[src/rtl/fp32_addsub_arb.sv]
// Round-robin arbiter sharing one pipelined fp32 add/sub unit among NUM_REQ requesters.
// Optional FP32_ARB_STATS_EN adds per-requester grant counters and a response counter.
module fp32_addsub_arb #(
  parameter int NUM_REQ = 4,
  parameter int ADD_LAT = 4,
  parameter int TAG_W   = 2
) (
  input  logic                   i_clk,
  input  logic                   i_rst,
  input  logic                   i_arb_en,
  input  logic [NUM_REQ-1:0]     i_req_valid,
  output logic [NUM_REQ-1:0]     o_req_ready,
  input  logic [NUM_REQ*32-1:0]  i_req_dina,
  input  logic [NUM_REQ*32-1:0]  i_req_dinb,
  input  logic [NUM_REQ-1:0]     i_req_op,
  output logic [31:0]            o_add_dina,
  output logic [31:0]            o_add_dinb,
  output logic                   o_add_op,
  output logic                   o_add_valid_in,
  input  logic [31:0]            i_add_result,
  input  logic                   i_add_valid_out,
  output logic [NUM_REQ-1:0]     o_rsp_valid,
  output logic [31:0]            o_rsp_data,
  output logic                   o_busy,
  output logic                   o_err_spurious
`ifdef FP32_ARB_STATS_EN
  ,
  output logic [NUM_REQ*16-1:0]  o_grant_cnt,
  output logic [15:0]            o_rsp_cnt
`endif
);

  logic [TAG_W-1:0]                r_rr_ptr;
  logic                            r_iss_valid;
  logic [TAG_W-1:0]                r_iss_tag;
  logic [31:0]                     r_add_dina;
  logic [31:0]                     r_add_dinb;
  logic                            r_add_op;
  logic [ADD_LAT-1:0]              r_tag_v;
  logic [ADD_LAT-1:0][TAG_W-1:0]   r_tag_id;
  logic [NUM_REQ-1:0]              r_rsp_valid;
  logic [31:0]                     r_rsp_data;
  logic                            r_err;

  logic [NUM_REQ-1:0]              w_req_ready;
  logic [TAG_W-1:0]                w_gnt_idx;
  logic                            w_grant_any;
  int                              w_idx;
  logic                            w_last_v;
  logic [NUM_REQ-1:0]              w_rsp_onehot;

  always_comb begin
    w_req_ready = '0;
    w_gnt_idx   = '0;
    w_grant_any = 1'b0;
    w_idx       = 0;
    if (i_arb_en) begin
      for (int i = 0; i < NUM_REQ; i++) begin
        w_idx = (int'(r_rr_ptr) + i) % NUM_REQ;
        if (!w_grant_any && i_req_valid[w_idx]) begin
          w_grant_any        = 1'b1;
          w_gnt_idx          = TAG_W'(w_idx);
          w_req_ready[w_idx] = 1'b1;
        end
      end
    end
  end

  assign w_last_v     = r_tag_v[ADD_LAT-1];
  assign w_rsp_onehot = {{(NUM_REQ-1){1'b0}}, 1'b1} << r_tag_id[ADD_LAT-1];

  // The tag line starts behind the issue register so its last stage lines up with the adder output.
  always_ff @(posedge i_clk) begin
    if (i_rst) begin
      r_rr_ptr    <= '0;
      r_iss_valid <= 1'b0;
      r_iss_tag   <= '0;
      r_add_dina  <= '0;
      r_add_dinb  <= '0;
      r_add_op    <= 1'b0;
      r_tag_v     <= '0;
      r_tag_id    <= '0;
      r_rsp_valid <= '0;
      r_rsp_data  <= '0;
      r_err       <= 1'b0;
    end else begin
      r_iss_valid <= w_grant_any;
      if (w_grant_any) begin
        r_rr_ptr   <= (int'(w_gnt_idx) == NUM_REQ-1) ? '0 : w_gnt_idx + 1'b1;
        r_iss_tag  <= w_gnt_idx;
        r_add_dina <= i_req_dina[32*int'(w_gnt_idx) +: 32];
        r_add_dinb <= i_req_dinb[32*int'(w_gnt_idx) +: 32];
        r_add_op   <= i_req_op[w_gnt_idx];
      end
      r_tag_v  <= {r_tag_v[ADD_LAT-2:0], r_iss_valid};
      r_tag_id <= {r_tag_id[ADD_LAT-2:0], r_iss_tag};
      if (i_add_valid_out && w_last_v) begin
        r_rsp_valid <= w_rsp_onehot;
        r_rsp_data  <= i_add_result;
      end else begin
        r_rsp_valid <= '0;
      end
      if (i_add_valid_out != w_last_v) begin
        r_err <= 1'b1;
      end
    end
  end

  assign o_req_ready    = w_req_ready;
  assign o_add_dina     = r_add_dina;
  assign o_add_dinb     = r_add_dinb;
  assign o_add_op       = r_add_op;
  assign o_add_valid_in = r_iss_valid;
  assign o_rsp_valid    = r_rsp_valid;
  assign o_rsp_data     = r_rsp_data;
  assign o_err_spurious = r_err;
  assign o_busy         = r_iss_valid | (|r_tag_v) | (|r_rsp_valid);

`ifdef FP32_ARB_STATS_EN
  logic [NUM_REQ-1:0][15:0] r_grant_cnt;
  logic [15:0]              r_rsp_cnt;

  always_ff @(posedge i_clk) begin
    if (i_rst) begin
      r_grant_cnt <= '0;
      r_rsp_cnt   <= '0;
    end else begin
      for (int i = 0; i < NUM_REQ; i++) begin
        if (w_req_ready[i] && r_grant_cnt[i] != 16'hFFFF) begin
          r_grant_cnt[i] <= r_grant_cnt[i] + 16'd1;
        end
      end
      if ((|r_rsp_valid) && r_rsp_cnt != 16'hFFFF) begin
        r_rsp_cnt <= r_rsp_cnt + 16'd1;
      end
    end
  end

  assign o_grant_cnt = r_grant_cnt;
  assign o_rsp_cnt   = r_rsp_cnt;
`endif

endmodule

[config.mk]
export PLATFORM = asap7
export DESIGN_NAME = fp32_addsub_arb
export DESIGN_NICKNAME = d
export VERILOG_FILES = /design/src/rtl/fp32_addsub_arb.sv
export SDC_FILE = /design/constraint.sdc
export NUM_CORES = 1
export LEC_CHECK = 0
export ABC_AREA = 0
export BUFFER_PORTS_ARGS = -buffer_cell BUFx2_ASAP7_75t_R
export CORE_MARGIN = 0.75
export CORE_UTILIZATION = 39
export CORNER = BC
export CTS_BUF_LIST = BUFx4_ASAP7_75t_R
export DETAILED_ROUTE_END_ITERATION = 12
export PLACE_DENSITY = 0.75
export SLEW_MARGIN = 25
export SYNTH_ARGS = -nofsm -noshare
export SYNTH_HDL_FRONTEND = slang
export SYNTH_SLANG_ARGS = --single-unit
[constraint.sdc]
# times in ps, capacitances in fF
create_clock -name i_clk -period 220 [get_ports i_clk]
set_clock_uncertainty 10 [all_clocks]
set_input_delay 0 -clock i_clk [delete_from_list [all_inputs] [get_ports i_clk]]
set_output_delay 0 -clock i_clk [all_outputs]
set_load 2 [all_outputs]
[asap7_excerpts/config.mk]
# Excerpt of asap7/config.mk
# A value set with ?= is a default, which the design's own settings replace.
export DONT_USE_CELLS          = *x1p*_ASAP7* *xp*_ASAP7*
export DONT_USE_CELLS          += SDF* ICG*
export PLACE_DENSITY ?= 0.60
export MIN_ROUTING_LAYER       ?= M2
export MIN_CLK_ROUTING_LAYER   ?= M4
export MAX_ROUTING_LAYER       ?= M7
[asap7_excerpts/tech.lef]
# Excerpt of asap7/lef/asap7_tech_1x_201209.lef
LAYER M1
  TYPE ROUTING ;
  DIRECTION VERTICAL ;
  PITCH 0.036 ;
  WIDTH 0.018 ;
END M1
LAYER M2
  TYPE ROUTING ;
  DIRECTION HORIZONTAL ;
  WIDTH 0.018 ;
  PITCH 0.045 0.036 ;
END M2
LAYER M3
  TYPE ROUTING ;
  DIRECTION VERTICAL ;
  PITCH 0.036 ;
  WIDTH 0.018 ;
END M3
LAYER M4
  TYPE ROUTING ;
  DIRECTION HORIZONTAL ;
  PITCH 0.048 ;
  WIDTH 0.024 ;
END M4
LAYER M5
  TYPE ROUTING ;
  DIRECTION VERTICAL ;
  PITCH 0.048 ;
  WIDTH 0.024 ;
END M5
LAYER M6
  TYPE ROUTING ;
  DIRECTION HORIZONTAL ;
  PITCH 0.064 ;
  WIDTH 0.032 ;
END M6
LAYER M7
  TYPE ROUTING ;
  DIRECTION VERTICAL ;
  PITCH 0.064 ;
  WIDTH 0.032 ;
  TYPE ROUTING ;
  DIRECTION VERTICAL ;
END M7
# Excerpt of asap7/lef/asap7sc7p5t_28_R_1x_220121a.lef
SITE asap7sc7p5t
  CLASS CORE ;
  SIZE 0.054 BY 0.270 ;
END asap7sc7p5t
[asap7_excerpts/setRC.tcl]
# Excerpt of asap7/setRC.tcl
# Resistance in kohm and capacitance in fF, per um of wire. Final timing uses extracted values instead.
set_layer_rc -layer M2 -resistance 4.62311E-02 -capacitance 1.84542E-01
set_layer_rc -layer M3 -resistance 3.63251E-02 -capacitance 1.53955E-01
set_layer_rc -layer M4 -resistance 2.03083E-02 -capacitance 1.89434E-01
set_layer_rc -layer M5 -resistance 1.93005E-02 -capacitance 1.71593E-01
set_layer_rc -layer M6 -resistance 1.18619E-02 -capacitance 1.76146E-01
set_layer_rc -layer M7 -resistance 1.25311E-02 -capacitance 1.47030E-01
set_wire_rc -signal -resistance 3.23151E-02 -capacitance 1.73323E-01
set_wire_rc -clock -resistance 5.13971E-02 -capacitance 1.44549E-01
[asap7_excerpts/cells.lib]
/* Excerpt of the cell library that the flow read, with its values unchanged. It holds, for a
   selection of cell families, the type with the most instances after synthesis (run 1). It also
   covers part of the worst setup path after layout (run 1). Delay tables are given for some arcs of
   that path, cut to the rows and columns near its slews and loads. Of an arc's conditions, only
   those that set its delay on the path are kept. Units and nominal conditions, the same in each
   file, are given once. Other cells, attributes and tables are omitted. */
/* asap7/lib/NLDM/asap7sc7p5t_AO_RVT_FF_nldm_211120.lib.gz */
library (asap7sc7p5t_AO_RVT_FF_nldm_211120) {
  delay_model : table_lookup;
  capacitive_load_unit (1,ff);
  leakage_power_unit : "1pW";
  time_unit : "1ps";
  voltage_unit : "1V";
  nom_temperature : 0;
  nom_voltage : 0.77;
  operating_conditions (PVT_0P77V_0C) {
    process : 1;
    temperature : 0;
    voltage : 0.77;
  }
  lu_table_template (delay_template_7x7_x1) {
    variable_1 : input_net_transition;
    variable_2 : total_output_net_capacitance;
  }
  cell (AO221x1_ASAP7_75t_R) {
    area : 0.1458;
    leakage_power () {
      value : 77.6341;
    }
    pin (Y) {
      direction : output;
      function : "(A1 * A2) + (B1 * B2) + (C)";
      max_capacitance : 46.08;
      timing () {
        related_pin : "C";
        timing_sense : positive_unate;
        timing_type : combinational;
        when : "(A1 * !A2 * B1 * !B2)";
        cell_fall (delay_template_7x7_x1) {
          index_1 ("5, 10");
          index_2 ("1.44, 2.88, 5.76");
          values ( \
            "23.5442, 27.8095, 35.2134", \
            "24.6781, 28.9409, 36.3468" \
          );
        }
      }
    }
    pin (A1) {
      direction : input;
      capacitance : 0.524398;
      rise_capacitance : 0.51688;
      fall_capacitance : 0.524398;
    }
    pin (A2) {
      direction : input;
      capacitance : 0.490212;
      rise_capacitance : 0.487368;
      fall_capacitance : 0.490212;
    }
    pin (B1) {
      direction : input;
      capacitance : 0.570435;
      rise_capacitance : 0.570421;
      fall_capacitance : 0.570435;
    }
    pin (B2) {
      direction : input;
      capacitance : 0.537586;
      rise_capacitance : 0.537586;
      fall_capacitance : 0.532511;
    }
    pin (C) {
      direction : input;
      capacitance : 0.534412;
      rise_capacitance : 0.526688;
      fall_capacitance : 0.534412;
    }
  }
}
/* asap7/lib/NLDM/asap7sc7p5t_INVBUF_RVT_FF_nldm_220122.lib.gz */
library (asap7sc7p5t_INVBUF_RVT_FF_nldm_211120) {
  lu_table_template (delay_template_7x7_x1) {
    variable_1 : input_net_transition;
    variable_2 : total_output_net_capacitance;
  }
  cell (BUFx2_ASAP7_75t_R) {
    area : 0.0729;
    leakage_power () {
      value : 86.9786;
    }
    pin (Y) {
      direction : output;
      function : "A";
      max_capacitance : 92.16;
    }
    pin (A) {
      direction : input;
      capacitance : 0.577042;
      rise_capacitance : 0.577042;
      fall_capacitance : 0.576706;
    }
  }
  cell (BUFx6f_ASAP7_75t_R) {
    area : 0.1458;
    pin (Y) {
      direction : output;
      function : "A";
      max_capacitance : 184.32;
      timing () {
        related_pin : "A";
        timing_sense : positive_unate;
        timing_type : combinational;
        cell_rise (delay_template_7x7_x1) {
          index_1 ("5, 10, 20, 40, 80");
          index_2 ("2.88, 5.76, 11.52, 23.04, 46.08");
          values ( \
            "11.1796, 12.8783, 15.8158, 21.211, 31.6714", \
            "12.7552, 14.4453, 17.3573, 22.7503, 33.1754", \
            "15.2904, 17.0001, 19.9247, 25.3504, 35.7968", \
            "18.7636, 20.5212, 23.5191, 28.9429, 39.4394", \
            "23.2679, 25.1298, 28.2278, 33.6601, 44.03" \
          );
        }
      }
    }
    pin (A) {
      direction : input;
      capacitance : 1.33316;
      rise_capacitance : 1.33316;
      fall_capacitance : 1.32962;
    }
  }
  cell (INVx1_ASAP7_75t_R) {
    area : 0.04374;
    leakage_power () {
      value : 32.6162;
    }
    pin (Y) {
      direction : output;
      function : "!A";
      max_capacitance : 46.08;
    }
    pin (A) {
      direction : input;
      capacitance : 0.683716;
      rise_capacitance : 0.683678;
      fall_capacitance : 0.683716;
    }
  }
}
/* asap7/lib/NLDM/asap7sc7p5t_OA_RVT_FF_nldm_211120.lib.gz */
library (asap7sc7p5t_OA_RVT_FF_nldm_211120) {
  cell (OA21x2_ASAP7_75t_R) {
    area : 0.10206;
    leakage_power () {
      value : 118.393;
    }
    pin (Y) {
      direction : output;
      function : "(A1 * B) + (A2 * B)";
      max_capacitance : 92.16;
    }
    pin (A1) {
      direction : input;
      capacitance : 0.618357;
      rise_capacitance : 0.61012;
      fall_capacitance : 0.618357;
    }
    pin (A2) {
      direction : input;
      capacitance : 0.64849;
      rise_capacitance : 0.64849;
      fall_capacitance : 0.648421;
    }
    pin (B) {
      direction : input;
      capacitance : 0.636321;
      rise_capacitance : 0.636321;
      fall_capacitance : 0.629252;
    }
  }
}
/* asap7/lib/NLDM/asap7sc7p5t_SIMPLE_RVT_FF_nldm_211120.lib.gz */
library (asap7sc7p5t_SIMPLE_RVT_FF_nldm_250407) {
  lu_table_template (delay_template_7x7) {
    variable_1 : input_net_transition;
    variable_2 : total_output_net_capacitance;
  }
  cell (AND3x1_ASAP7_75t_R) {
    area : 0.08748;
    pin (Y) {
      direction : output;
      function : "(A * B * C)";
      max_capacitance : 46.08;
      timing () {
        related_pin : "B";
        timing_sense : positive_unate;
        timing_type : combinational;
        cell_fall (delay_template_7x7) {
          index_1 ("20, 40");
          index_2 ("0.72, 1.44");
          values ( \
            "15.1641, 17.1399", \
            "18.8253, 20.8739" \
          );
        }
      }
    }
    pin (A) {
      direction : input;
      capacitance : 0.653322;
      rise_capacitance : 0.652422;
      fall_capacitance : 0.653322;
    }
    pin (B) {
      direction : input;
      capacitance : 0.612447;
      rise_capacitance : 0.612447;
      fall_capacitance : 0.601276;
    }
    pin (C) {
      direction : input;
      capacitance : 0.645417;
      rise_capacitance : 0.645417;
      fall_capacitance : 0.633478;
    }
  }
  cell (NOR3x2_ASAP7_75t_R) {
    area : 0.2916;
    pin (Y) {
      direction : output;
      function : "(!A * !B * !C)";
      max_capacitance : 92.16;
      timing () {
        related_pin : "C";
        timing_sense : negative_unate;
        timing_type : combinational;
        cell_rise (delay_template_7x7) {
          index_1 ("20, 40");
          index_2 ("1.44, 2.88");
          values ( \
            "11.5413, 13.7232", \
            "13.4497, 15.9277" \
          );
        }
      }
    }
    pin (A) {
      direction : input;
      capacitance : 2.90047;
      rise_capacitance : 2.90047;
      fall_capacitance : 2.88995;
    }
    pin (B) {
      direction : input;
      capacitance : 2.83544;
      rise_capacitance : 2.73629;
      fall_capacitance : 2.83544;
    }
    pin (C) {
      direction : input;
      capacitance : 2.63188;
      rise_capacitance : 2.52492;
      fall_capacitance : 2.63188;
    }
  }
  cell (OR3x2_ASAP7_75t_R) {
    area : 0.10206;
    pin (Y) {
      direction : output;
      function : "(A) + (B) + (C)";
      max_capacitance : 92.16;
      timing () {
        related_pin : "B";
        timing_sense : positive_unate;
        timing_type : combinational;
        cell_fall (delay_template_7x7) {
          index_1 ("10, 20");
          index_2 ("5.76, 11.52, 23.04");
          values ( \
            "32.607, 40.5387, 54.7085", \
            "34.8466, 42.7785, 56.9524" \
          );
        }
      }
    }
    pin (A) {
      direction : input;
      capacitance : 0.654571;
      rise_capacitance : 0.654571;
      fall_capacitance : 0.653536;
    }
    pin (B) {
      direction : input;
      capacitance : 0.613134;
      rise_capacitance : 0.601292;
      fall_capacitance : 0.613134;
    }
    pin (C) {
      direction : input;
      capacitance : 0.643408;
      rise_capacitance : 0.630368;
      fall_capacitance : 0.643408;
    }
  }
}
/* asap7/lib/NLDM/asap7sc7p5t_SEQ_RVT_FF_nldm_220123.lib */
library (asap7sc7p5t_SEQ_RVT_FF_nldm_220123) {
  lu_table_template (delay_template_7x7) {
    variable_1 : input_net_transition;
    variable_2 : total_output_net_capacitance;
  }
  cell (DFFHQNx1_ASAP7_75t_R) {
    area : 0.2916;
    leakage_power () {
      value : 150.698;
    }
    pin (QN) {
      direction : output;
      function : "IQN";
      max_capacitance : 46.08;
      timing () {
        related_pin : "CLK";
        timing_sense : non_unate;
        timing_type : rising_edge;
        cell_fall (delay_template_7x7) {
          index_1 ("10, 20");
          index_2 ("2.88, 5.76, 11.52");
          values ( \
            "43.095, 51.954, 66.7169", \
            "45.8049, 54.6668, 69.46" \
          );
        }
      }
    }
    pin (CLK) {
      direction : input;
      capacitance : 0.52201;
      rise_capacitance : 0.517449;
      fall_capacitance : 0.52201;
    }
    pin (D) {
      direction : input;
      capacitance : 0.62135;
      rise_capacitance : 0.62135;
      fall_capacitance : 0.619256;
    }
    ff (IQN,IQNN) {
      clocked_on : "CLK";
      next_state : "!D";
    }
  }
}
; Yosys cells after proc, flatten, opt, wreduce, memory -nomap -nowiden
; Index checks and enable logic that the tools add are counted.
[totals]
ff_bits = 119
out_inout_bits = 108
word_cells = 101
inputBits = 300
[classes]
bitwise = 9
n_reduce_logical = 17
n_eq_ne = 2
shift = 3
add_sub_neg = 4
magnitude_cmp = 9
mux = 43
[ops]
columns = op, n
row1 = 128-bit by 8-bit indexed part select with 32-bit output, 2
row2 = 4-bit two-way mux, 8
row3 = 1-bit two-way mux, 20
row4 = "3-bit by 4-bit < comparator with 1-bit output, second input constant", 3
row5 = 2-bit two-way mux, 6
row6 = 4-bit bitwise OR, 3
row7 = 1-bit binary-select mux with 2-bit select, 5
row8 = "3-bit by 1-bit >= comparator with 1-bit output, second input constant", 3
row9 = 1-bit demux with 2-bit select, 4
row10 = 1-bit logical AND, 8
row11 = 2-bit OR reduction, 4
row12 = 4-bit OR reduction, 2
row13 = "2-bit by 3-bit < comparator with 1-bit output, second input constant", 2
row14 = "2-bit by 1-bit adder with 2-bit output, second input constant", 2
row15 = "2-bit adder, second input constant", 2
row16 = "1-bit by 2-bit << shifter with 4-bit output, first input constant", 1
row17 = "1-bit AND, first input constant", 3
row18 = 1-bit logical NOT, 3
row19 = "2-bit by 1-bit equality test with 1-bit output, second input constant", 1
row20 = "2-bit by 1-bit >= comparator with 1-bit output, second input constant", 1
row21 = 1-bit bitwise OR, 2
row22 = 1-bit != test, 1
row23 = 1-bit inverter, 1

; Depth between registers and ports, before layout
; Gate-level depths: netlist (run 1).
[depth]
ltp_word = 19
depth_mapped = 8
ltp_nobuf = 6

; Least setup slack after synthesis (run 1)
; OpenSTA, ideal clock, no wires.
[synth_path]
path_kind = reg2reg
startpoint = reg r_rr_ptr[1]
endpoint = reg r_add_dina[0] (netlist: o_add_dina[0])
t_arrival_ps = 194.7
slack_ps = 0.3
period_less_slack_ps = 219.7
path_buffers = 2
path_stages_with_launch = 9
setup_time_ps = 15.0
required_time_ps = 195.0
path_cell_list = DFFHQNx1 -> AND3x1 -> AO221x1 -> NOR3x1 -> OAI21x1 -> BUFx3 -> BUFx2 -> AO221x1 -> OA21x2
[synth_via]
elab_chain_cells = 17
elab_cells_between_ends = 34
cone_classes = add/sub (3) / shift (1) / mux (24) / reduce/logical (6)
[synth_lines]
columns = element, line_no
row1 = from (decl), 33  ; logic [TAG_W-1:0] r_rr_ptr;
row2 = from (signal assigned), 89  ; r_rr_ptr <= (int'(w_gnt_idx) == NUM_REQ-1) ? '0 : w_gnt_idx + 1'b1;
row3 = branches (longest 17 deep; another with 2-bit by 1-bit adder with 2-bit output), n/a
row4 = to (signal assigned), 91  ; r_add_dina <= i_req_dina[32*int'(w_gnt_idx) +: 32];
row5 = to (decl), 36  ; logic [31:0] r_add_dina;
; Several ways; the timed one is not identified. The select of a mux whose other input is x is not followed.
; A chain may end at the register's enable or synchronous reset.

; Final worst setup path (run 1)
[layout_path]
startpoint = reg r_rr_ptr[0]
endpoint = reg r_add_dina[17] (netlist: o_add_dina[17])
; The elaborated chain is that of the path after synthesis.

; Use of the excerpt's cells after synthesis (run 1)
[synth_cell_usage]
columns = cell, n, area_um2
row1 = OA21x2, 133, 13.574
row2 = DFFHQNx1, 119, 34.700
row3 = INVx1, 112, 4.899
row4 = AO221x1, 66, 9.623
row5 = BUFx2, 54, 3.937
row6 = AND3x1, 10, 0.875
row7 = BUFx6f, 6, 0.875
row8 = NOR3x2, 1, 0.292
row9 = OR3x2, 1, 0.102
row10 = other types (18), 175, 18.808
row11 = total, 677, 87.684

; Slew, load and delay along the final worst setup path (run 1)
; With extracted wires. A load is pins plus wire; the timer also models wire resistance, so a delay can differ from the table's value at that load.
[layout_launch]
path_kind = reg2reg
launch_clk_at_ps = 54.5
[layout_path_arcs]
columns = cell, arc, edges, input_wire_delay_ps, input_transition_ps, fanout, load_fF, arc_delay_ps, t_out_ps
row1 = DFFHQNx1, CLK to QN, rise to fall, 0.0, 19.7, 4, 3.64, 48.0, 102.5
row2 = AND3x1, B to Y, fall to fall, 0.2, 29.1, 1, 0.64, 16.6, 119.2
row3 = AO221x1, C to Y, fall to fall, 0.0, 6.2, 2, 2.39, 26.6, 145.9
row4 = OR3x2, B to Y, fall to fall, 0.2, 17.4, 3, 6.25, 34.6, 180.6
row5 = NOR3x2, C to Y, fall to rise, 0.8, 23.4, 2, 2.87, 14.0, 195.4
row6 = BUFx6f, A to Y, rise to rise, 0.2, 18.1, 8, 15.89, 20.4, 216.0
row7 = BUFx6f, A to Y, rise to rise, 2.6, 22.3, 1, 1.68, 14.9, 233.6
row8 = BUFx6f, A to Y, rise to rise, 0.1, 5.5, 6, 3.97, 11.9, 245.5
row9 = AO32x1, B2 to Y, rise to rise, 0.5, 7.6, 1, 1.02, 18.3, 264.3
row10 = OA21x2, A2 to Y, rise to rise, 0.1, 11.5, 1, 0.87, 16.0, 280.4
[layout_capture]
t_arrival_ps = 280.5
required_time_ps = 257.2
slack_ps = -23.2

==> out/metrics.csv, run 1 <==
metric;value;unit
cap_viol_max_count;0;
rsz0062_at_grt;true;
vias_per_cell;7.158;
yosysSeqAreaShare;39.57;%
netlist_top_cells_count;133 x OA21x2, 119 x DFFHQNx1, 112 x INVx1;
final_util;75.94;%
die_area;272.1;sq um
peakVddDrop;5.964;mV
path_max_fanout;8;
hold_class;in -> reg;
core;222.1;sq um
async_reset_ff_share;0;%
synthDistinctLibCells;27;
fmax;4112;MHz
numPortBuffers;407;
r2r_end;o_add_dina[17];
ctsHtreeMaxLevel;4;
route.vias.total;12590;
grt_max_degree;56;
wl_per_cell;2.492;um
worst_slack;-23.21;ps
comb_power_share;36.7;%
slew_headroom;73.28;%
worstRegToRegCells;9;
power_density;14260;nW/um^2
outcome;complete, but fails checks;
m3_length;2099;um
cts_root_buf;BUFx4;
grtUsageTotal;14.26;%
initial_core_util;39.47;%
m4WireLength;835;um
crit_arrival;280;ps
setup_viol;69;
nets;1936;
gp_congestion;0.5864;
layout_min_cycle_time;243.2;ps
switching_share;32.08;%
ios;408;
required;257;ps
grt_pass1_wl;4878;um
violations;hold timing, setup timing;
dr.pass1.iters;4;
synthTopCellsByArea;DFFHQNx1 40%, OA21x2 15%, AO221x1 11%;
cts_sinks;119;
cts_max_path_buffers;2;
row_count;55;
wl_m2;1154;um
min_path_cells;3;
die_w;16.49;um
overflow;0;
final.period_utilization;110.5;%
p_leak;0.1064;uW
slew_viol_final;0;
synth-seq-cells;119;
grt_pass1_vias;9679;
syn-cell-area;87.68;sq um
end_kind;register;
area_delta_synth_final;92.37;%
yosys.area.top_type;DFFHQNx1;
finalSetupTns;-877.1;ps
hp-start;i_req_dina[0];
diodes;0;
drtIter0Drc;355;
cts_tree;built;
insertion_delay;56;ps
die_y;16.49;um
r2r_setup_slack;-23;ps
syn_avg_cell_area;0.1295;sq um
synth_top_area_share;39.57;%
routed_wl;4384;um
synthFlopType;DFFHQNx1;
worst_pin_slew;85.50;ps
hold_violations;65;
yosys_warnings;1;
holdPathEnd;o_add_dina[0];
syn_inst;677;
power_switching;771.7;uW
r2r-start;r_rr_ptr[0];
clkTransAtPathRegs;20;ps
yosysMostFrequentCell;OA21x2;
fillers;732;
crit_type;reg -> reg;
whs;-36.26;ps
post-route-drc-count;0;
power.internal;1634;uW
antenna_left;0;
p_clk_share;26.4;%
hpwl;2205;um
power_frac_seq;37.0;%
drive_above_1_share;74.11;%
start_kind;register;
synthesis.nets;977;
cts_buffers;17;
[cell usage in the layout, fill, tap and decap left out, types with 2 or more instances in the layout]
master	n
AND2x4	2
AND3x1	9
AND4x1	3
AO21x1	33
AO221x1	66
AO32x1	64
BUFx12f	16
BUFx2	937
BUFx3	21
BUFx4	19
BUFx4f	4
BUFx6f	31
CKINVDCx6p67	2
DFFHQNx1	119
INVx1	111
INVx2	3
INVx4	3
INVx5	4
INVx6	2
NAND2x1	4
NOR2x1	13
NOR3x1	2
OA211x2	35
OA21x2	133
[state kept, by name, indices dropped and copies added, names as in the netlist]
signal and cells:
o_rsp_valid 4, r_tag_id 8, o_rsp_data 32, o_add_dina 32
r_rr_ptr 2, o_err_spurious 1, o_add_op 1, o_add_valid_in 1
r_iss_tag 2, o_add_dinb 32, r_tag_v 4
[timing repair]
| action | CTS | global route |
|---|---|---|
| endpoints found under the hold margin | 119 | 98 |
| pin swaps | 91 | 39 |
| gates resized for setup | 27 | 63 |
| setup buffers | 11 | 8 |
| hold buffers | 240 | 294 |
| gates cloned | 0 | 22 |
| setup endpoints to repair | 4 | 69 |
[stage by stage]
step | hold slack, ps | cell area [sq um] | power [uW] | setup slack, ps | instances
CTS | -40.49 | 142.2 | 2188 | -16.49 | 1436
global placement | 12.41 | 118.3 | 1466 | 0.01765 | 1153
global route | -39.03 | 168.7 | 2451 | -26.39 | 1759
floorplan | -14.79 | 87.68 | 1260 | 0.2980 | 677
detailed placement | 12.52 | 118.3 | 1467 | -0.5429 | 1153
finish | -36.26 | 168.7 | 2406 | -23.21 | 1759
[critical path, cell delays in order, from the launching register on]
cell      delay (ps)
DFFHQNx1          48
AND3x1            17
AO221x1           27
OR3x2             35
NOR3x2            14
BUFx6f            20
BUFx6f            15
BUFx6f            12
AO32x1            18
OA21x2            16
[cell type report]
type | instances | area, sq um | area share [%]
well taps | 110 | 3.208 | 1.902
clock buffers | 17 | 1.735 | 1.029
inverters | 112 | 4.913 | 2.913
flip-flops and latches | 119 | 34.70 | 20.57
multi-input cells | 375 | 42.47 | 25.18
repair buffers | 1011 | 79.53 | 47.15
clock inverters | 15 | 2.114 | 1.253
[per-layer routing]
layer	part of all wire [%]	vias up	track usage (%)
M3	48	1687	28.17
M5	6.7	4	4.795
M6	0.023	0	0
M4	19	318	7.648
M7	0	-	0
M2	26	6150	29.37
M1	-	4432	-
[power by group through the flow]
stage	sequential (uW)	clock, uW	combinational [uW]
detailed placement	917	0	549
finish	890	634	882
global placement	917	0	549
global route	891	659	901
CTS	887	636	665
floorplan	916	0	344
[kinds of logic after synthesis]
family | Yosys count | synth area share [%]
AO/OA/AOI/OAI | 335 | 43.60
XOR/XNOR | 1 | 0.1829
buffers and inverters | 183 | 12.20
flip-flops | 119 | 39.57
AND/OR/NAND/NOR | 39 | 4.440
[worst max path at each step]
stage	cells after the start	slack [ps]	endpoint	startpoint
final	9	-23	o_add_dina[17]	r_rr_ptr[0]
after global routing	9	-26	o_add_dina[17]	r_rr_ptr[0]
after CTS	6	-16	o_req_ready[0]	r_rr_ptr[0]
after detailed placement	7	-0.5	o_add_dina[19]	r_rr_ptr[1]
after global placement	7	0.02	o_add_dina[19]	r_rr_ptr[0]
after floorplan	8	0.3	o_add_dina[0]	r_rr_ptr[1]
Power figures use the tool's default switching activity.
==> run 2: changes to the inputs <==
--- a/config.mk
+++ b/config.mk
@@ -12,7 +12,9 @@
 export CORNER = BC
 export CTS_BUF_LIST = BUFx4_ASAP7_75t_R
 export DETAILED_ROUTE_END_ITERATION = 12
+export GPL_TIMING_DRIVEN = 1
 export PLACE_DENSITY = 0.75
+export RECOVER_POWER = 25
 export SLEW_MARGIN = 25
 export SYNTH_ARGS = -nofsm -noshare
 export SYNTH_HDL_FRONTEND = slang
==> run 2 against run 1 <==
Compared with the run above: the run still ends with hold timing, setup timing unresolved; final area about the same; power about the same; first-iteration DRC count did not move; worst hold slack stayed put; combinational power is essentially flat; clock-buffer cell count unchanged; register-to-register slack hardly changed; sequential power about the same; non-clock buffer count unchanged.
==> out/metrics.csv, run 2 (synthesis results as in run 1) <==
metric;value;unit
busiest_layer;M2;
slew_viol_final;0;
r2r_end;o_add_dina[17];
hold_violations;65;
drtIter0Drc;355;
cts_tree;built;
required;257;ps
grtUsageTotal;14.26;%
p_leak;0.1063;uW
worst_pin_slew;85.87;ps
crit_type;reg -> reg;
routed_wl;4384;um
whs;-36.26;ps
cts_buffers;17;
route.vias.total;12590;
dr.pass1.iters;4;
placedCellCount;1153;
r2r_setup_slack;-23;ps
outcome;complete, but fails checks;
hp-start;i_req_dina[0];
grt_pass1_vias;9679;
worst_slack;-23.21;ps
ctsHtreeMaxLevel;4;
hpwl;2205;um
violations;hold timing, setup timing;
cap_viol_max_count;0;
core;222.1;sq um
grt_util_m3;28.17;%
final.period_utilization;110.5;%
hold_class;in -> reg;
nets;1936;
slew_headroom;73.17;%
dp_slack;-0.5429;ps
drive_above_1_share;74.04;%
die_w;16.49;um
die_y;16.49;um
instances_no_fill;1759;
antenna_left;0;
worstRegToRegCells;9;
crit_arrival;280;ps
grt_use_m4;7.648;%
end_kind;register;
wl_per_cell;2.492;um
cts_root_buf;BUFx4;
clkTransAtPathRegs;20;ps
grt.m2_usage;29.37;%
layout_min_cycle_time;243.2;ps
insertion_delay;56;ps
initial_core_util;39.47;%
ios;408;
diodes;0;
post-route-drc-count;0;
numPortBuffers;407;
gp_congestion;0.5864;
path_max_fanout;8;
setup_viol;69;
final_cell_mix;937 x BUFx2, 133 x OA21x2, 119 x DFFHQNx1;
rsz0062_at_grt;true;
fmax;4112;MHz
grt_pass1_wl;4878;um
area_delta_synth_final;92.35;%
peakVddDrop;5.964;mV
row_count;55;
start_kind;register;
min_path_cells;3;
final_common_cell;BUFx2;
r2r-start;r_rr_ptr[0];
overflow;0;
power_density;14260;nW/um^2
cts_max_path_buffers;2;
grt_max_degree;56;
cts_sinks;119;
die_area;272.1;sq um
holdPathEnd;o_add_dina[0];
vias_per_cell;7.158;
==> run 2: changes by cell type in the layout (fill, tap and decap cells not counted) <==
| cell | before | now |
|---|---|---|
| INVx1 | 111 | 112 |
| INVx2 | 3 | 2 |
==> run 2: per-stage QoR <==
stage	instance area [sq um]	total power [uW]	utilization, %	setup TNS [ps]
4_1_cts	142.2	2188	64.00	-190.2
3_3_place_gp	118.3	1466	53.27	0
3_5_place_dp	118.3	1467	53.27	-0.9242
6_report	168.7	2406	75.93	-877.1
2_1_floorplan	87.68	1260	-	0
5_1_grt	168.7	2451	75.93	-1150
==> run 2: area by class of cell <==
class	instances	area (sq um)
fillers	733	53.46
clock buffers	17	1.735
clock inverters	15	2.114
inverters	112	4.899
repair buffers	1011	79.53
flip-flops and latches	119	34.70
multi-input cells	375	42.47
well taps	110	3.208
==> run 2: how the worst max path moves through the flow <==
stage,from,endpoint,cells after the start
6_report,r_rr_ptr[0],o_add_dina[17],9
5_1_grt,r_rr_ptr[0],o_add_dina[17],9
4_1_cts,r_rr_ptr[0],o_req_ready[0],6
3_5_place_dp,r_rr_ptr[1],o_add_dina[19],7
3_3_place_gp,r_rr_ptr[0],o_add_dina[19],7
2_1_floorplan,r_rr_ptr[1],o_add_dina[0],8
==> run 2: repair_timing <==
item                       CTS  global route
hold endpoints to repair   119            98
pin swaps                   91            39
setup buffers               11             8
setup endpoints to repair    4            69
gates cloned                 0            22
resized for setup           27            63
hold buffers               240           294
==> run 2: worst max-delay path, cell delays in order, from the launching register on <==
cell	delay (ps)
DFFHQNx1	48
AND3x1	17
AO221x1	27
OR3x2	35
NOR3x2	14
BUFx6f	20
BUFx6f	15
BUFx6f	12
AO32x1	18
OA21x2	16
==> run 2: layer usage <==
| metal | part of all wire (%) | wire (um) |
|---|---|---|
| M7 | 0 | 0 |
| M6 | 0.023 | 1 |
| M5 | 6.7 | 294 |
| M4 | 19 | 835 |
| M3 | 48 | 2099 |
| M2 | 26 | 1154 |
==> run 2: where the power goes <==
| part | switching [uW] | internal [uW] |
|---|---|---|
| sequential | 18.7 | 871 |
| clock | 399 | 235 |
| combinational | 354 | 527 |
| total | 772 | 1630 |
==> run 3: changes to the inputs <==
--- a/config.mk
+++ b/config.mk
@@ -5,7 +5,7 @@
 export SDC_FILE = /design/constraint.sdc
 export NUM_CORES = 1
 export LEC_CHECK = 0
-export ABC_AREA = 0
+export ABC_AREA = 1
 export BUFFER_PORTS_ARGS = -buffer_cell BUFx2_ASAP7_75t_R
 export CORE_MARGIN = 0.75
 export CORE_UTILIZATION = 39
@@ -13,8 +13,9 @@
 export CTS_BUF_LIST = BUFx4_ASAP7_75t_R
 export DETAILED_ROUTE_END_ITERATION = 12
 export GPL_TIMING_DRIVEN = 1
-export PLACE_DENSITY = 0.75
+export PLACE_DENSITY = 0.71
 export RECOVER_POWER = 25
+export SETUP_SLACK_MARGIN = 40.0
 export SLEW_MARGIN = 25
 export SYNTH_ARGS = -nofsm -noshare
 export SYNTH_HDL_FRONTEND = slang
==> run 3 against run 2 <==
Compared with the run above: the flow still finishes with violations (hold timing, setup timing); die area grew 29%; register-to-register slack lost 50 ps; clock-buffer cell count grew 1; critical endpoint is now o_add_dina[9]; critical path depth grew 7.
==> out/metrics.csv, run 3 <==
metric;value;unit
fmax;3408;MHz
hold_class;in -> reg;
rsz0062_at_grt;true;
route.vias.total;14970;
worst_slack;-73.42;ps
grt_max_degree;78;
final.period_utilization;133.4;%
hold_violations;65;
yosysMostFrequentCell;INVx1;
synthTopCellsByArea;DFFHQNx1 30%, AOI21x1 17%, NAND2x1 13%;
cp-startpoint;r_rr_ptr[0];
cap_viol_max_count;0;
regArea;34.70;sq um
netlist_top_cells_count;175 x INVx1, 173 x AOI21x1, 173 x NAND2x1;
cts_max_path_buffers;2;
cts_sinks;119;
core;293.0;sq um
syn_avg_cell_area;0.1115;sq um
dr.pass1.iters;4;
r2r-start;r_rr_ptr[0];
die_w;18.76;um
required;256;ps
violations;hold timing, setup timing;
power_switching;1832;uW
cts_buffers;17;
numPortBuffers;407;
async_reset_ff_share;0;%
clkTransAtPathRegs;19;ps
antenna_left;0;
instances_no_fill;2361;
slew_headroom;66.60;%
synth-seq-cells;119;
switching_share;42.91;%
cpPeakStageDelay;43;ps
crit_family;buffers and inverters;
outcome;complete, but fails checks;
end_kind;register;
multi_input_area;68.82;sq um
crit_chain;BUFx6f, INVx4, NOR2x2, NOR2x2, NOR2x2, OAI21x1, NOR2x1, BUFx3, BUFx3, AOI21x1, NOR2x2, BUFx3, BUFx6f, AOI21x1, NOR2x1, AOI21x1;
synthDistinctLibCells;32;
grt_pass1_wl;5756;um
crit_slowest_cell;DFFHQNx1;
overflow;0;
setup_viol;73;
power_density;19860;nW/um^2
nets;2522;
final_cell_mix;1,129 x BUFx2, 174 x INVx1, 173 x AOI21x1;
crit_arrival;330;ps
worst_pin_slew;106.9;ps
fillers;1140;
placedCellCount;1577;
peakVddDrop;6.673;mV
synthesis.nets;1343;
crit_type;reg -> reg;
critPathBufInv;6;
wl_per_cell;2.117;um
area_delta_synth_final;85.01;%
syn_inst;1043;
hpwl;2660;um
yosysSeqAreaShare;29.85;%
syn-cell-area;116.2;sq um
row_count;63;
grt_pass1_vias;12280;
cts_tree;built;
power.internal;2438;uW
initial_core_util;39.67;%
yosys_warnings;1;
path_max_fanout;8;
p_clk_share;14.3;%
routed_wl;4998;um
slew_viol_final;0;
whs;-34.20;ps
synth_top_area_share;29.85;%
vias_per_cell;6.340;
comb_power_share;61.1;%
drive_above_1_share;61.70;%
cts_root_buf;BUFx4;
insertion_delay;56;ps
start_kind;register;
post-route-drc-count;0;
cp_common_cell;NOR2x2;
drtIter0Drc;227;
yosys.area.top_type;DFFHQNx1;
ios;408;
diodes;0;
ctsHtreeMaxLevel;4;
grtUsageTotal;12.91;%
p_leak;0.1342;uW
gp_congestion;0.5964;
layout_min_cycle_time;293.4;ps
synthFlopType;DFFHQNx1;
die_area;352.1;sq um
hp-start;i_req_dina[75];
die_y;18.76;um
finalSetupTns;-4729;ps
final_common_cell;BUFx2;
power_frac_seq;24.6;%
[run 3: layer usage]
| metal | wire, um | global-route usage (%) |
|---|---|---|
| M2 | 1354 | 25.75 |
| M3 | 2642 | 27.44 |
| M4 | 663 | 5.578 |
| M5 | 328 | 3.985 |
| M6 | 1 | 0 |
| M7 | 6 | 0 |
[run 3: layout make-up]
| type | count | share of cell area (%) |
|---|---|---|
| clock buffer | 18 | 0.8542 |
| timing repair buffer | 1231 | 44.84 |
| sequential | 119 | 16.13 |
| multi-input combinational | 675 | 32.00 |
| inverter | 178 | 3.701 |
| clock inverter | 14 | 0.7593 |
| tap | 126 | 1.708 |
[run 3: repair_timing]
| action | in CTS | in global routing |
|---|---|---|
| hold buffers | 328 | 395 |
| cloned | 3 | 4 |
| setup endpoints to repair | 75 | 100 |
| pin swaps | 60 | 3 |
| setup buffers | 14 | 8 |
| gates resized for setup | 46 | 17 |
| hold endpoints to repair | 119 | 97 |
[run 3: final timing paths]
kind / endpoint / slack (ps) / cells after the start
worst min-delay path: o_add_dina[11] / -34 / 5
worst max register to register: o_add_dina[9] / -73 / 16
worst max-delay path: o_add_dina[9] / -73 / 16
worst min register to register: r_tag_id[2] / 19 / 1
[run 3: logic make-up after synthesis]
logic type	count (synthesis)	share of synthesized area (%)
flip-flops	119	29.85
buffers and inverters	249	12.27
AO/OA/AOI/OAI	349	32.55
XOR/XNOR	3	0.4139
AND/OR/NAND/NOR	323	24.92
[run 3: power by group through the flow]
stage                     sequential, uW  combinational [uW]  clock (uW)
after floorplan                     1070                1550           0
after global placement              1080                2000           0
after detailed placement            1080                2010           0
after CTS                           1050                2290         614
after global routing                1050                2700         635
final                               1050                2610         610
[run 3: worst min-delay path, delay by kind of cell]
kind | cells | cell delay, ps
buffers and inverters | 2 | 18
AND/OR/NAND/NOR | 2 | 17
AO/OA/AOI/OAI | 1 | 7
[run 3: stage by stage]
stage               hold WS (ps)  total power, uW  util [%]  area (sq um)  setup WS [ps]
global route              -36.10             4387     73.40         215.1         -86.28
CTS                       -41.67             3948     62.77         183.9         -69.38
global placement           4.879             3079     52.10         152.7         -50.98
detailed placement         5.716             3091     52.10         152.7         -55.09
floorplan                 -9.010             2613         -         118.7         -51.41
finish                    -34.20             4270     73.40         215.1         -73.42
